`config.mk`:
```
export PLATFORM = ihp-sg13g2
export DESIGN_NAME = board_vga_renderer
export DESIGN_NICKNAME = d
export VERILOG_FILES = /design/src/rtl/board_vga_renderer_pkg.sv /design/src/rtl/board_vga_renderer_vga_timing.sv /design/src/rtl/board_vga_renderer.sv
export SDC_FILE = /design/constraint.sdc
export NUM_CORES = 1
export LEC_CHECK = 0
export ABC_CLOCK_PERIOD_IN_PS = 2500
export BUFFER_PORTS_ARGS = -buffer_cell sg13g2_buf_2
export CORE_MARGIN = 22
export CORE_UTILIZATION = 50
export CTS_CLUSTER_DIAMETER = 30
export DETAILED_ROUTE_END_ITERATION = 10
export PLACE_DENSITY_LB_ADDON = 0.3
export SETUP_SLACK_MARGIN = 0.2
export SLEW_MARGIN = 20
export SYNTH_ARGS = -nofsm -noshare
export SYNTH_HDL_FRONTEND = slang
export SYNTH_HIERARCHICAL = 1
export SYNTH_SLANG_ARGS = --single-unit
export TNS_END_PERCENT = 100
```
`constraint.sdc`:
```
create_clock -name clk -period 2.5 [get_ports clk]
set_input_delay 0 -clock clk [delete_from_list [all_inputs] [get_ports clk]]
set_output_delay 0 -clock clk [all_outputs]
set_load 0.1 [all_outputs]
```
`src/rtl/board_vga_renderer_pkg.sv`:
```
// Shared snake board definitions: cell codes, board size, RGB332 palette and the
// cell-code to colour mapping used by the VGA renderer.
package board_vga_renderer_pkg;

  localparam int unsigned WIDTH  = 32;
  localparam int unsigned HEIGHT = 16;

  typedef enum logic [3:0] {
    EMPTY = 4'h0,
    RIGHT = 4'h1,
    UP    = 4'h2,
    LEFT  = 4'h4,
    DOWN  = 4'h8,
    APPLE = 4'hF
  } cell_e;

  localparam logic [7:0] COL_BG    = 8'h00;
  localparam logic [7:0] COL_SNAKE = 8'h1C;
  localparam logic [7:0] COL_APPLE = 8'hE0;
  localparam logic [7:0] COL_BAD   = 8'hE3;
  localparam logic [7:0] COL_GRID  = 8'h49;

  // Unknown codes map to magenta so RAM corruption is visible on screen.
  function automatic logic [7:0] cell_colour(input logic [3:0] code, input logic grid);
    logic [7:0] col;
    case (code)
      EMPTY:                 col = grid ? COL_GRID : COL_BG;
      RIGHT, UP, LEFT, DOWN: col = COL_SNAKE;
      APPLE:                 col = COL_APPLE;
      default:               col = COL_BAD;
    endcase
    return col;
  endfunction

endpackage

```
`src/rtl/board_vga_renderer_vga_timing.sv`:
```
// VGA timing core: pixel-enable divider, h/v scan counters, raw active-low syncs,
// visible flag, line/frame wrap strobes and the vblank-aligned frame_tick.
module vga_timing
  import board_vga_renderer_pkg::*;
#(
  parameter int unsigned CLK_DIV = 2,
  parameter int unsigned H_VIS   = 640,
  parameter int unsigned H_FP    = 16,
  parameter int unsigned H_SW    = 96,
  parameter int unsigned H_BP    = 48,
  parameter int unsigned V_VIS   = 480,
  parameter int unsigned V_FP    = 10,
  parameter int unsigned V_SW    = 2,
  parameter int unsigned V_BP    = 33
) (
  input  logic clk_i,
  input  logic rst_i,
  output logic pix_en_o,
  output logic hs_o,
  output logic vs_o,
  output logic vis_o,
  output logic h_wrap_o,
  output logic v_wrap_o,
  output logic frame_tick_o
);

  localparam int unsigned H_TOT = H_VIS + H_FP + H_SW + H_BP;
  localparam int unsigned V_TOT = V_VIS + V_FP + V_SW + V_BP;
  localparam int unsigned HW    = $clog2(H_TOT);
  localparam int unsigned VW    = $clog2(V_TOT);
  localparam int unsigned DW    = (CLK_DIV > 1) ? $clog2(CLK_DIV) : 1;

  logic [DW-1:0] div_q, div_d;
  logic [HW-1:0] h_q, h_d;
  logic [VW-1:0] v_q, v_d;
  logic          h_last, v_last;

  always_comb begin
    pix_en_o = (div_q == DW'(CLK_DIV - 1));
    h_last   = (h_q == HW'(H_TOT - 1));
    v_last   = (v_q == VW'(V_TOT - 1));
    div_d    = pix_en_o ? '0 : div_q + 1'b1;
    h_d      = h_q;
    v_d      = v_q;
    if (pix_en_o) begin
      h_d = h_last ? '0 : h_q + 1'b1;
      if (h_last) begin
        v_d = v_last ? '0 : v_q + 1'b1;
      end
    end
  end

  always_ff @(posedge clk_i or posedge rst_i) begin
    if (rst_i) begin
      div_q <= '0;
      h_q   <= '0;
      v_q   <= '0;
    end else begin
      div_q <= div_d;
      h_q   <= h_d;
      v_q   <= v_d;
    end
  end

  always_comb begin
    hs_o         = !((h_q >= HW'(H_VIS + H_FP)) && (h_q < HW'(H_VIS + H_FP + H_SW)));
    vs_o         = !((v_q >= VW'(V_VIS + V_FP)) && (v_q < VW'(V_VIS + V_FP + V_SW)));
    vis_o        = (h_q < HW'(H_VIS)) && (v_q < VW'(V_VIS));
    h_wrap_o     = pix_en_o && h_last;
    v_wrap_o     = pix_en_o && h_last && v_last;
    frame_tick_o = pix_en_o && h_last && (v_q == VW'(V_VIS - 1));
  end

endmodule

```
`src/rtl/board_vga_renderer.sv`:
```
// Snake board VGA renderer: scans the 32x16 board RAM read port and drives 640x480
// RGB332 VGA with a fixed 2-pixel-tick pipeline. Define GRID_LINES_EN for grid lines.
module board_vga_renderer
  import board_vga_renderer_pkg::*;
#(
  parameter int unsigned CLK_DIV = 2,
  parameter int unsigned H_VIS   = 640,
  parameter int unsigned H_FP    = 16,
  parameter int unsigned H_SW    = 96,
  parameter int unsigned H_BP    = 48,
  parameter int unsigned V_VIS   = 480,
  parameter int unsigned V_FP    = 10,
  parameter int unsigned V_SW    = 2,
  parameter int unsigned V_BP    = 33,
  parameter int unsigned CELL_W  = 20,
  parameter int unsigned CELL_H  = 30
) (
  input  logic       clk,
  input  logic       rst,
  output logic [4:0] vram_x,
  output logic [3:0] vram_y,
  output logic       vram_rd,
  input  logic [3:0] vram_out,
  output logic       vga_hsync,
  output logic       vga_vsync,
  output logic [7:0] vga_rgb,
  output logic       frame_tick
);

  localparam int unsigned SXW = (CELL_W > 1) ? $clog2(CELL_W) : 1;
  localparam int unsigned SYW = (CELL_H > 1) ? $clog2(CELL_H) : 1;

  logic pix_en, hs, vs, vis, h_wrap, v_wrap;

  vga_timing #(
    .CLK_DIV(CLK_DIV),
    .H_VIS  (H_VIS),
    .H_FP   (H_FP),
    .H_SW   (H_SW),
    .H_BP   (H_BP),
    .V_VIS  (V_VIS),
    .V_FP   (V_FP),
    .V_SW   (V_SW),
    .V_BP   (V_BP)
  ) u_timing (
    .clk_i       (clk),
    .rst_i       (rst),
    .pix_en_o    (pix_en),
    .hs_o        (hs),
    .vs_o        (vs),
    .vis_o       (vis),
    .h_wrap_o    (h_wrap),
    .v_wrap_o    (v_wrap),
    .frame_tick_o(frame_tick)
  );

  logic [SXW-1:0] sx_q, sx_d;
  logic [SYW-1:0] sy_q, sy_d;
  logic [4:0]     cx_q, cx_d;
  logic [3:0]     cy_q, cy_d;

  // Cell index tracks the scan position by counting within the cell, avoiding dividers.
  always_comb begin
    sx_d = sx_q;
    cx_d = cx_q;
    sy_d = sy_q;
    cy_d = cy_q;
    if (pix_en) begin
      if (h_wrap) begin
        sx_d = '0;
        cx_d = '0;
      end else if (sx_q == SXW'(CELL_W - 1)) begin
        sx_d = '0;
        cx_d = cx_q + 1'b1;
      end else begin
        sx_d = sx_q + 1'b1;
      end
      if (v_wrap) begin
        sy_d = '0;
        cy_d = '0;
      end else if (h_wrap) begin
        if (sy_q == SYW'(CELL_H - 1)) begin
          sy_d = '0;
          cy_d = cy_q + 1'b1;
        end else begin
          sy_d = sy_q + 1'b1;
        end
      end
    end
  end

  logic vis1_q, hs1_q, vs1_q, grid_px;

`ifdef GRID_LINES_EN
  logic grid1_q;

  always_ff @(posedge clk or posedge rst) begin
    if (rst) begin
      grid1_q <= 1'b0;
    end else if (pix_en) begin
      grid1_q <= (sx_q == '0) || (sy_q == '0);
    end
  end

  always_comb grid_px = grid1_q;
`else
  always_comb grid_px = 1'b0;
`endif

  always_ff @(posedge clk or posedge rst) begin
    if (rst) begin
      sx_q      <= '0;
      sy_q      <= '0;
      cx_q      <= '0;
      cy_q      <= '0;
      vram_x    <= '0;
      vram_y    <= '0;
      vram_rd   <= 1'b0;
      vis1_q    <= 1'b0;
      hs1_q     <= 1'b1;
      vs1_q     <= 1'b1;
      vga_hsync <= 1'b1;
      vga_vsync <= 1'b1;
      vga_rgb   <= '0;
    end else begin
      sx_q <= sx_d;
      sy_q <= sy_d;
      cx_q <= cx_d;
      cy_q <= cy_d;
      if (pix_en) begin
        vram_x    <= cx_q;
        vram_y    <= cy_q;
        vram_rd   <= vis;
        vis1_q    <= vis;
        hs1_q     <= hs;
        vs1_q     <= vs;
        // Syncs travel with the colour so all pins share the same latency.
        vga_hsync <= hs1_q;
        vga_vsync <= vs1_q;
        vga_rgb   <= vis1_q ? cell_colour(vram_out, grid_px) : COL_BG;
      end
    end
  end

endmodule

```
==> flow_summary_export.csv, run 1 <==
group,metric,value,unit
worst_setup_path,slowest_delay,330,ps
worst_setup_path,crit_buf_inv,3,
floorplan,tap-cell-count,0,
route,wl,8.137,mm
final_layout,antennaDiodeCount,0,
clock_network,insertion_delay,330,ps
place,gp_congestion,0.5209,
sta,drv_fanout,1,
synth,synth_nets,306,
power,p_leak,294.0,nW
clock_network,post_cts.repair.setup_buffers,0,
global_routing,antenna_found_initial,0,
clock_network,clkSinkCount,57,
final_layout,multi_input_area,0.002210,sq mm
synth,synth.cell_area,0.005240,sq mm
worst_setup_path,r2r-start,"u_timing/h_q[2]",
global_routing,overflow,0,
route,drc,0,
power,powerDensity,343.5,mW/mm^2
run_status,violations,"max-fanout violations",
final_layout,drive_above_1_share,14.44,%
floorplan,core.rowCount,26,
clock_network,cts_max_path_buffers,2,
final_layout,area.sequential,0.002792,sq mm
route,wl_metal2,4.341,mm
sta,setup_viol,0,
worst_setup_path,crit_type,"reg2reg",
route,metal3_length,3.698,mm
route,via_per_inst,6.144,
floorplan,die_area,0.02142,sq mm
route,drt-pass1-iter-count,4,
sta,hold_violations,0,
clock_network,htree_levels,4,
floorplan,die_height,146.4,um
power,ir_drop,2.612,mV
global_routing,grt_pass1_vias,2294,
sta,rsz0062_at_grt,"false",
floorplan,io_pins,27,
sta,fin_skew,3.316,ps
place,place_ws,717.7,ps
synth,synth-seq-cells,57,
clock_network,numCtsBuffers,17,
sta,finalMaxSlewViolations,0,
route,route.metal4.wl,97,um
worst_setup_path,critical-path-top-delay-family,"simple AND/OR/NAND/NOR gates",
final_layout,syn_to_final_growth,14.34,%
synth,yosysWarnings,4,
final_layout,nets,361,
place,place_inst,330,
sta,fmax,562.6,MHz
global_routing,grt_max_degree,17,
clock_network,cts_tree,"done",
final_layout,stdcell_count,360,
synth,synth.avg_cell_area,17.47,sq um
power,power,0.002058,W
sta,min_period_over_period,71.10,%
floorplan,coreArea,0.01005,sq mm
worst_setup_path,cp_slowest_cell,"or4_2",
synth,synthDistinctLibCells,35,
floorplan,die_w,146.4,um
worst_setup_path,start_kind,"flip-flop",
route,drt-initial-drc-count,107,
run_status,status,"finished with violations",
worst_setup_path,crit_chain,"nand4_1 > buf_1 > or4_2 > inv_4 > buf_1 > and2_1 > nand4_1 > xor2_1 > o21ai_1",
floorplan,start_util,52.15,%
hold_path,hp-start,"vram_out[1]",
place,dp_hpwl,6.046,mm
sta,setup-tns-final,0,ps
worst_setup_path,cp-startpoint,"u_timing/h_q[2]",
hold_path,hold_path.class,"in2reg",
sta,whs,33.07,ps
sta,slew_headroom,87.91,%
worst_setup_path,endpoint_kind,"flip-flop",
clock_network,cts.clk_slew.worst_paths,30,ps
route,wl_per_cell,22.60,um
sta,worstMarginPinSlew,303.1,ps
sta,period_needed,1778,ps
clock_network,root_buffer,"buf_4",
worst_setup_path,required,2700,ps
place,port_buffers,26,
job,cap_violations,0,
global_routing,grtUsageTotal,5.518,%
worst_setup_path,critPathArrivalTime,1970,ps
route,detail-route-antenna-nets,0,
global_routing,grt_pass1_wl,13.46,mm
final_layout,fillerInstances,497,
synth,syn_inst,300,
worst_setup_path,crit_path_max_fanout,8,
sta,fin_ws,722.4,ps
route,vias,2212,
synth,yosysSeqAreaShare,53.29,%
==> per-stage QoR <==
stage | utilization [%] | cell area [sq um]
2_1_floorplan | - | 5240
3_3_place_gp | 54.37 | 5463
3_5_place_dp | 54.37 | 5463
4_1_cts | 59.62 | 5991
5_1_grt | 59.62 | 5991
6_report | 59.62 | 5991
==> cells in the final DEF, fill, tap and decap left out, types with 11 or more instances in the layout <==
cell,synthesis,layout
and2_1,13,13
nand2_1,26,26
nand3_1,13,13
nand2b_1,12,12
xnor2_1,14,14
buf_8,2,16
nor2_1,18,18
buf_1,8,16
buf_2,1,26
mux2_1,11,11
inv_1,18,25
o21ai_1,26,26
dfrbpq_1,57,57
nand4_1,12,12
==> routing by layer <==
layer   share of wire, %  vias up  global-route usage [%]
Metal3                45       18                   8.859
Metal2                53      996                   13.80
Metal1                 -     1198                       -
Metal4               1.2        0                       0
Metal5                 0        -                       0
==> cells by family after synthesis <==
kind of cell | synth area share (%)
AND/OR/NAND/NOR | 24.17
flip-flops | 53.29
AO/OA/AOI/OAI | 8.930
buffers and inverters | 4.536
XOR/XNOR | 5.263
multiplexers | 3.809
==> state kept, by name (all words and copies together), names as in the netlist, 3 cells and up <==
name          cells
sx_q              5
vram_x            5
cx_q              5
vram_y            4
sy_q              5
cy_q              4
u_timing/v_q     10
vga_rgb           3
u_timing/h_q     10
==> cells in the mapped netlist (all sizes together) <==
cell,count,area share (%)
buf,12,2.5
or4,2,0.59
nor2,18,2.5
dfrbpq,57,53
a21oi,9,1.6
or2,8,1.5
xor2,5,1.4
inv,19,2.1
a221oi,4,1.1
a21o,3,0.73
and4,3,0.83
o21ai,26,4.5
a22oi,5,1.0
nand2b,12,2.1
and2,13,2.3
nor3,10,2.1
nand4,12,2.5
xnor2,14,3.9
or3,2,0.48
nor2b,5,0.87
nor4,6,1.5
mux2,11,3.8
nand3,13,2.3
nand2,27,3.8
nand3b,1,0.24
and3,3,0.73
==> tightest hold or removal path, delay by kind of cell <==
family,cells,cell delay (ps)
simple gates,1,50
buf+inv,1,80
compound gates,2,180
==> worst paths after layout <==
check | endpoint | slack (ps) | cells past startpoint
hold / removal | vga_rgb[4] | 30 | 4
min in group asynchronous | cy_q[2] | 290 | 3
max in group asynchronous | vram_y[2] | 1430 | 6
setup reg to reg | cy_q[2] | 720 | 9
hold reg to reg | vga_hsync | 290 | 2
setup / recovery | cy_q[2] | 720 | 9
==> final cells by class <==
class	count	area share, %
inverter	19	1.817
timing repair buffer	48	7.511
multi-input combinational	212	36.89
sequential	57	46.61
clock buffer	17	6.541
clock inverter	7	0.6360
==> power breakdown <==
| part | internal, W | switching [W] |
|---|---|---|
| sequential | 0.00122 | 0.00000230 |
| combinational | 0.0000167 | 0.0000606 |
| clock | 0.000489 | 0.000268 |
==> what timing repair did <==
item / CTS / global route
hold buffers: 6 / 0
endpoints found under the hold margin: 4 / 0
gates resized for setup: 0 / 0
setup endpoints to repair: 0 / 0
Power figures use the tool's default switching activity.
==> run 2: changes to the inputs <==
--- a/config.mk
+++ b/config.mk
@@ -5,7 +5,7 @@
 export SDC_FILE = /design/constraint.sdc
 export NUM_CORES = 1
 export LEC_CHECK = 0
-export ABC_CLOCK_PERIOD_IN_PS = 2500
+export ABC_CLOCK_PERIOD_IN_PS = 1420
 export BUFFER_PORTS_ARGS = -buffer_cell sg13g2_buf_2
 export CORE_MARGIN = 22
 export CORE_UTILIZATION = 50
==> constraint.sdc (replaced) <==
create_clock -name clk -period 1.42 [get_ports clk]
set_input_delay 0 -clock clk [delete_from_list [all_inputs] [get_ports clk]]
set_output_delay 0 -clock clk [all_outputs]
set_load 0.1 [all_outputs]
==> flow_summary_export.csv, run 2 (synthesis gave the netlist of run 1 again) <==
group,metric,value,unit
power,ir_drop,4.419,mV
sta,rsz0062_at_grt,"true",
clock_network,root_buffer,"buf_4",
sta,min_period_over_period,97.96,%
sta,setup_viol,0,
sta,worstMarginPinSlew,227.1,ps
global_routing,antenna_found_initial,0,
floorplan,core.rowCount,26,
final_layout,mostFrequentLayoutCell,"dfrbpq_1",
sta,setup-tns-final,0,ps
worst_setup_path,cp_common_cell,"nand3_1",
sta,period_needed,1391,ps
place,port_buffers,26,
place,dp_hpwl,6.214,mm
worst_setup_path,crit_type,"reg2out",
route,drt-pass1-iter-count,4,
sta,fmax,718.9,MHz
worst_setup_path,rrSetupSlack,60,ps
route,via_per_inst,5.919,
sta,hold_violations,0,
route,drc,0,
sta,whs,291.0,ps
final_layout,drive_above_1_share,19.32,%
worst_setup_path,cp_slowest_cell,"nor4_2",
global_routing,grt_max_degree,17,
route,drt-initial-drc-count,101,
clock_network,insertion_delay,340,ps
final_layout,syn_to_final_growth,26.25,%
global_routing,grt_pass1_vias,2447,
hold_path,hold_path.class,"reg2reg",
floorplan,coreArea,0.01005,sq mm
final_layout,largestRegisters,"u_timing/h_q x10, u_timing/v_q x10",
global_routing,overflow,0,
route,wl_per_cell,21.44,um
worst_setup_path,crit_path_max_fanout,6,
floorplan,die_area,0.02142,sq mm
clock_network,numCtsBuffers,17,
worst_setup_path,required,1420,ps
sta,fin_skew,8.494,ps
final_layout,antennaDiodeCount,0,
worst_setup_path,slowest_delay,210,ps
clock_network,clkSinkCount,57,
power,powerDensity,561.9,mW/mm^2
route,vias,2421,
sta,fin_ws,28.99,ps
sta,slew_headroom,90.94,%
route,detail-route-antenna-nets,0,
floorplan,io_pins,27,
run_status,status,"finished with violations",
clock_network,cts.clk_slew.worst_paths,30,ps
place,place_ws,-42.44,ps
power,p_leak,264.4,nW
floorplan,start_util,52.15,%
clock_network,cts_tree,"done",
final_layout,layout_common_cells,"dfrbpq_1 (55), buf_1 (49), buf_2 (31), o21ai_1 (26)",
sta,drv_fanout,1,
sta,finalMaxSlewViolations,0,
route,wl,8.770,mm
clock_network,htree_levels,4,
job,cap_violations,0,
floorplan,tap-cell-count,0,
worst_setup_path,crit_buf_inv,2,
worst_setup_path,endpoint_kind,"primary output",
floorplan,die_height,146.4,um
worst_setup_path,critical-path-top-delay-family,"simple AND/OR/NAND/NOR gates",
run_status,violations,"max-fanout violations",
worst_setup_path,start_kind,"flip-flop",
final_layout,nets,402,
floorplan,die_w,146.4,um
place,gp_congestion,0.5246,
worst_setup_path,critPathArrivalTime,1390,ps
worst_setup_path,crit_chain,"buf_1 > nand3_1 > nor3_1 > nand3_1 > nor4_2 > buf_16",
global_routing,grt_pass1_wl,14.18,mm
clock_network,cts_max_path_buffers,2,
global_routing,grtUsageTotal,5.873,%
==> run 2: changes by cell type in the layout (fill, tap and decap cells not counted), sizes merged <==
cell | before | now
buf | 59 | 107
dlygate4sd3 | 6 | 7
==> run 2: report_power, final <==
| part | switching (W) | total [W] | internal, W |
|---|---|---|---|
| sequential | 0.00000402 | 0.00215 | 0.00215 |
| clock | 0.000499 | 0.00143 | 0.000926 |
| combinational | 0.000106 | 0.000137 | 0.0000312 |
| total | 0.000609 | 0.00372 | 0.00311 |
==> run 2: layout make-up <==
type,instances,area (sq um)
timing repair buffer,89,958.0
sequential,57,2796
clock buffer,25,450.0
fill,467,3433
inverter,19,114.3
multi-input combinational,212,2259
clock inverter,7,38.10
==> run 2: path summary, 6_finish.rpt <==
| kind | from | depth (start not counted) | end |
|---|---|---|---|
| max in group asynchronous | rst | 4 | u_timing/v_q[1] |
| hold / removal | hs1_q | 2 | vga_hsync |
| min in group asynchronous | rst | 3 | u_timing/h_q[8] |
| setup reg to reg | u_timing/pix_en_o | 7 | cy_q[2] |
| setup / recovery | u_timing/v_q[2] | 6 | frame_tick |
| hold reg to reg | hs1_q | 2 | vga_hsync |
==> run 2: timing repair <==
item                       4_1_cts  5_1_grt
hold buffers                     6        1
gates cloned                     0        0
pin swaps                       15       11
hold endpoints to repair         3        5
resized for setup               14       19
setup endpoints to repair       18       29
setup buffers                   14        6
==> run 2: stage by stage <==
stage | utilization, % | std cells | cell area [sq um] | total power (W)
after floorplan | - | 300 | 5256 | 0.002272
after global placement | 56.34 | 350 | 5661 | 0.002303
after detailed placement | 56.34 | 350 | 5661 | 0.002304
after CTS | 64.03 | 402 | 6434 | 0.003739
after global routing | 65.84 | 409 | 6615 | 0.003820
final | 65.84 | 409 | 6615 | 0.003717
==> run 2: layer usage <==
layer	global-route usage, %	vias to the layer above	share of wire (%)	wire (um)
Metal1	-	1292	-	-
Metal5	0	-	0	0
Metal2	15.16	1092	53	4608
Metal4	0	0	2.1	182
Metal3	9.072	37	45	3980
==> run 2: tightest hold or removal path: stages, from the launching register on <==
cell      delay (ps)
dfrbpq_1         180
nand2_1           40
o21ai_1           40
==> run 3: changes to the inputs <==
--- a/config.mk
+++ b/config.mk
@@ -7,8 +7,10 @@
 export LEC_CHECK = 0
 export ABC_CLOCK_PERIOD_IN_PS = 1420
 export BUFFER_PORTS_ARGS = -buffer_cell sg13g2_buf_2
+export CELL_PAD_IN_SITES_DETAIL_PLACEMENT = 1
+export CELL_PAD_IN_SITES_GLOBAL_PLACEMENT = 1
 export CORE_MARGIN = 22
-export CORE_UTILIZATION = 50
+export CORE_UTILIZATION = 43
 export CTS_CLUSTER_DIAMETER = 30
 export DETAILED_ROUTE_END_ITERATION = 10
 export PLACE_DENSITY_LB_ADDON = 0.3
==> flow_summary_export.csv, run 3 (synthesis gave the netlist of run 1 again) <==
group,metric,value,unit
sta,fin_ws,-0.8799,ps
worst_setup_path,critPathArrivalTime,1610,ps
clock_network,root_buffer,"buf_4",
worst_setup_path,slowest_delay,190,ps
place,postPlaceCellArea,0.005677,sq mm
clock_network,cts_tree,"done",
sta,fin_skew,8.600,ps
worst_setup_path,required,1610,ps
route,vias,2568,
sta,slew_headroom,90.20,%
final_layout,syn_to_final_growth,31.13,%
worst_setup_path,crit_type,"reg2reg",
global_routing,antenna_found_initial,0,
final_layout,layout_common_cells,"buf_1 (52), dfrbpq_1 (51), buf_2 (42), o21ai_1 (26), inv_1 (24)",
route,via_per_inst,6.042,
clock_network,numCtsBuffers,17,
power,ir_drop,5.591,mV
sta,fmax,703.8,MHz
final_layout,antennaDiodeCount,0,
floorplan,die_w,154.4,um
place,dp_hpwl,7.050,mm
power,powerDensity,528.1,mW/mm^2
place,port_buffers,26,
worst_setup_path,cp_slowest_cell,"dfrbpq_1",
worst_setup_path,start_kind,"flip-flop",
power,p_leak,328.3,nW
route,drc,0,
final_layout,drive_above_1_share,24.24,%
run_status,status,"finished with violations",
route,detail-route-antenna-nets,0,
sta,hold_violations,0,
clock_network,htree_levels,4,
worst_setup_path,critical-path-top-delay-family,"buffers and inverters",
floorplan,die_height,154.4,um
final_layout,fin_util,57.02,%
floorplan,coreArea,0.01205,sq mm
sta,worstMarginPinSlew,245.6,ps
clock_network,clkSinkCount,57,
floorplan,io_pins,27,
clock_network,insertion_delay,330,ps
final_layout,largestRegisters,"u_timing/h_q x10, u_timing/v_q x10",
global_routing,overflow,0,
worst_setup_path,cp_common_cell,"buf_1",
sta,period_needed,1421,ps
worst_setup_path,crit_buf_inv,11,
route,wl_per_cell,25.58,um
run_status,violations,"max-fanout violations, negative setup slack",
place,place_inst,352,
global_routing,grtUsageTotal,6.119,%
floorplan,tap-cell-count,0,
floorplan,core.rowCount,29,
sta,rsz0062_at_grt,"true",
route,drt-initial-drc-count,139,
sta,setup-tns-final,-0.8799,ps
floorplan,die_area,0.02384,sq mm
global_routing,grt_pass1_vias,2638,
clock_network,cts_max_path_buffers,2,
global_routing,grt_pass1_wl,16.39,mm
final_layout,mostFrequentLayoutCell,"buf_1",
route,wl,10.87,mm
floorplan,start_util,43.49,%
global_routing,grt_max_degree,17,
sta,finalMaxSlewViolations,0,
clock_network,cts.clk_slew.worst_paths,30,ps
worst_setup_path,crit_path_max_fanout,2,
final_layout,fillerInstances,788,
worst_setup_path,crit_chain,"buf_2 > nand3_1 > buf_1 > buf_1 > buf_1 > buf_1 > buf_1 > buf_2 > buf_2 > buf_1 > buf_1 > buf_2 > nor2_2 > nand3_1 > o21ai_1",
route,drt-pass1-iter-count,4,
final_layout,nets,426,
place,gp_congestion,0.5274,
sta,min_period_over_period,100.1,%
final_layout,fin_area,0.006871,sq mm
hold_path,hold_path.class,"in2async",
sta,setup_viol,1,
worst_setup_path,endpoint_kind,"flip-flop",
sta,drv_fanout,1,
final_layout,stdcell_count,425,
job,cap_violations,0,
## run 3: cell types whose count changed in the layout (fill, tap and decap cells not counted), moves of 3 or more
cell,before,now
buf_1,49,52
buf_2,31,42
buf_8,19,22
dfrbpq_1,55,51
dfrbpq_2,2,6
dlygate4sd3_1,7,4
## run 3: routing by layer
layer | global-route usage (%) | up-vias | routed length, um
Metal1 | - | 1336 | -
Metal2 | 16.63 | 1186 | 6284
Metal3 | 8.683 | 46 | 4315
Metal4 | 0.1556 | 0 | 271
Metal5 | 0 | - | 0
## run 3: area by class of cell
class	count	area (sq um)	share of cell area, %
timing repair buffer	113	1250	18.19
clock inverter	7	38.10	0.5545
inverter	19	114.3	1.664
multi-input combinational	212	2273	33.09
clock buffer	17	391.9	5.704
sequential	57	2803	40.80
## run 3: repair_timing
action / in CTS / in global routing
endpoints found under the setup margin: 17 / 24
hold endpoints to repair: 3 / 0
setup buffers: 33 / 12
hold buffers: 4 / 0
gates resized for setup: 27 / 31
pin swaps: 13 / 18
## run 3: worst reg2reg max path, stage by stage (launching register included)
cell	delay [ps]
dfrbpq_1	190
buf_2	80
nand3_1	90
buf_1	90
buf_1	70
buf_1	70
buf_1	70
buf_1	70
buf_2	80
buf_2	70
buf_1	70
buf_1	70
buf_2	80
nor2_2	50
nand3_1	100
o21ai_1	60
## run 3: final timing paths
path,endpoint,slack [ps],depth (start not counted),start
worst max-delay path,u_timing/v_q[3],-0.9,15,u_timing/v_q[1]
worst max register to register,u_timing/v_q[3],-0.9,15,u_timing/v_q[1]
max in group asynchronous,u_timing/v_q[4],1060,3,rst
worst min register to register,vga_hsync,290,2,hs1_q
worst min-delay path,sy_q[2],20,2,rst
min in group clk,vga_rgb[4],20,5,vram_out[1]
## run 3: stage by stage
stage	power [W]	hold WS, ps	worst slack, ps
finish	0.003629	16.98	-0.8799
global route	0.003739	-0.3812	-92.04
CTS	0.003660	5.358	73.39
detailed placement	0.002305	280.0	15.34
global placement	0.002303	275.1	92.91
floorplan	0.002272	162.7	-83.99
## run 3: where the power goes
group | total (W) | switching, W | internal (W)
logic | 0.000135 | 0.000107 | 0.0000275
clock network | 0.00134 | 0.000477 | 0.000861
registers | 0.00216 | 0.00000387 | 0.00215
total | 0.00363 | 0.000588 | 0.00304
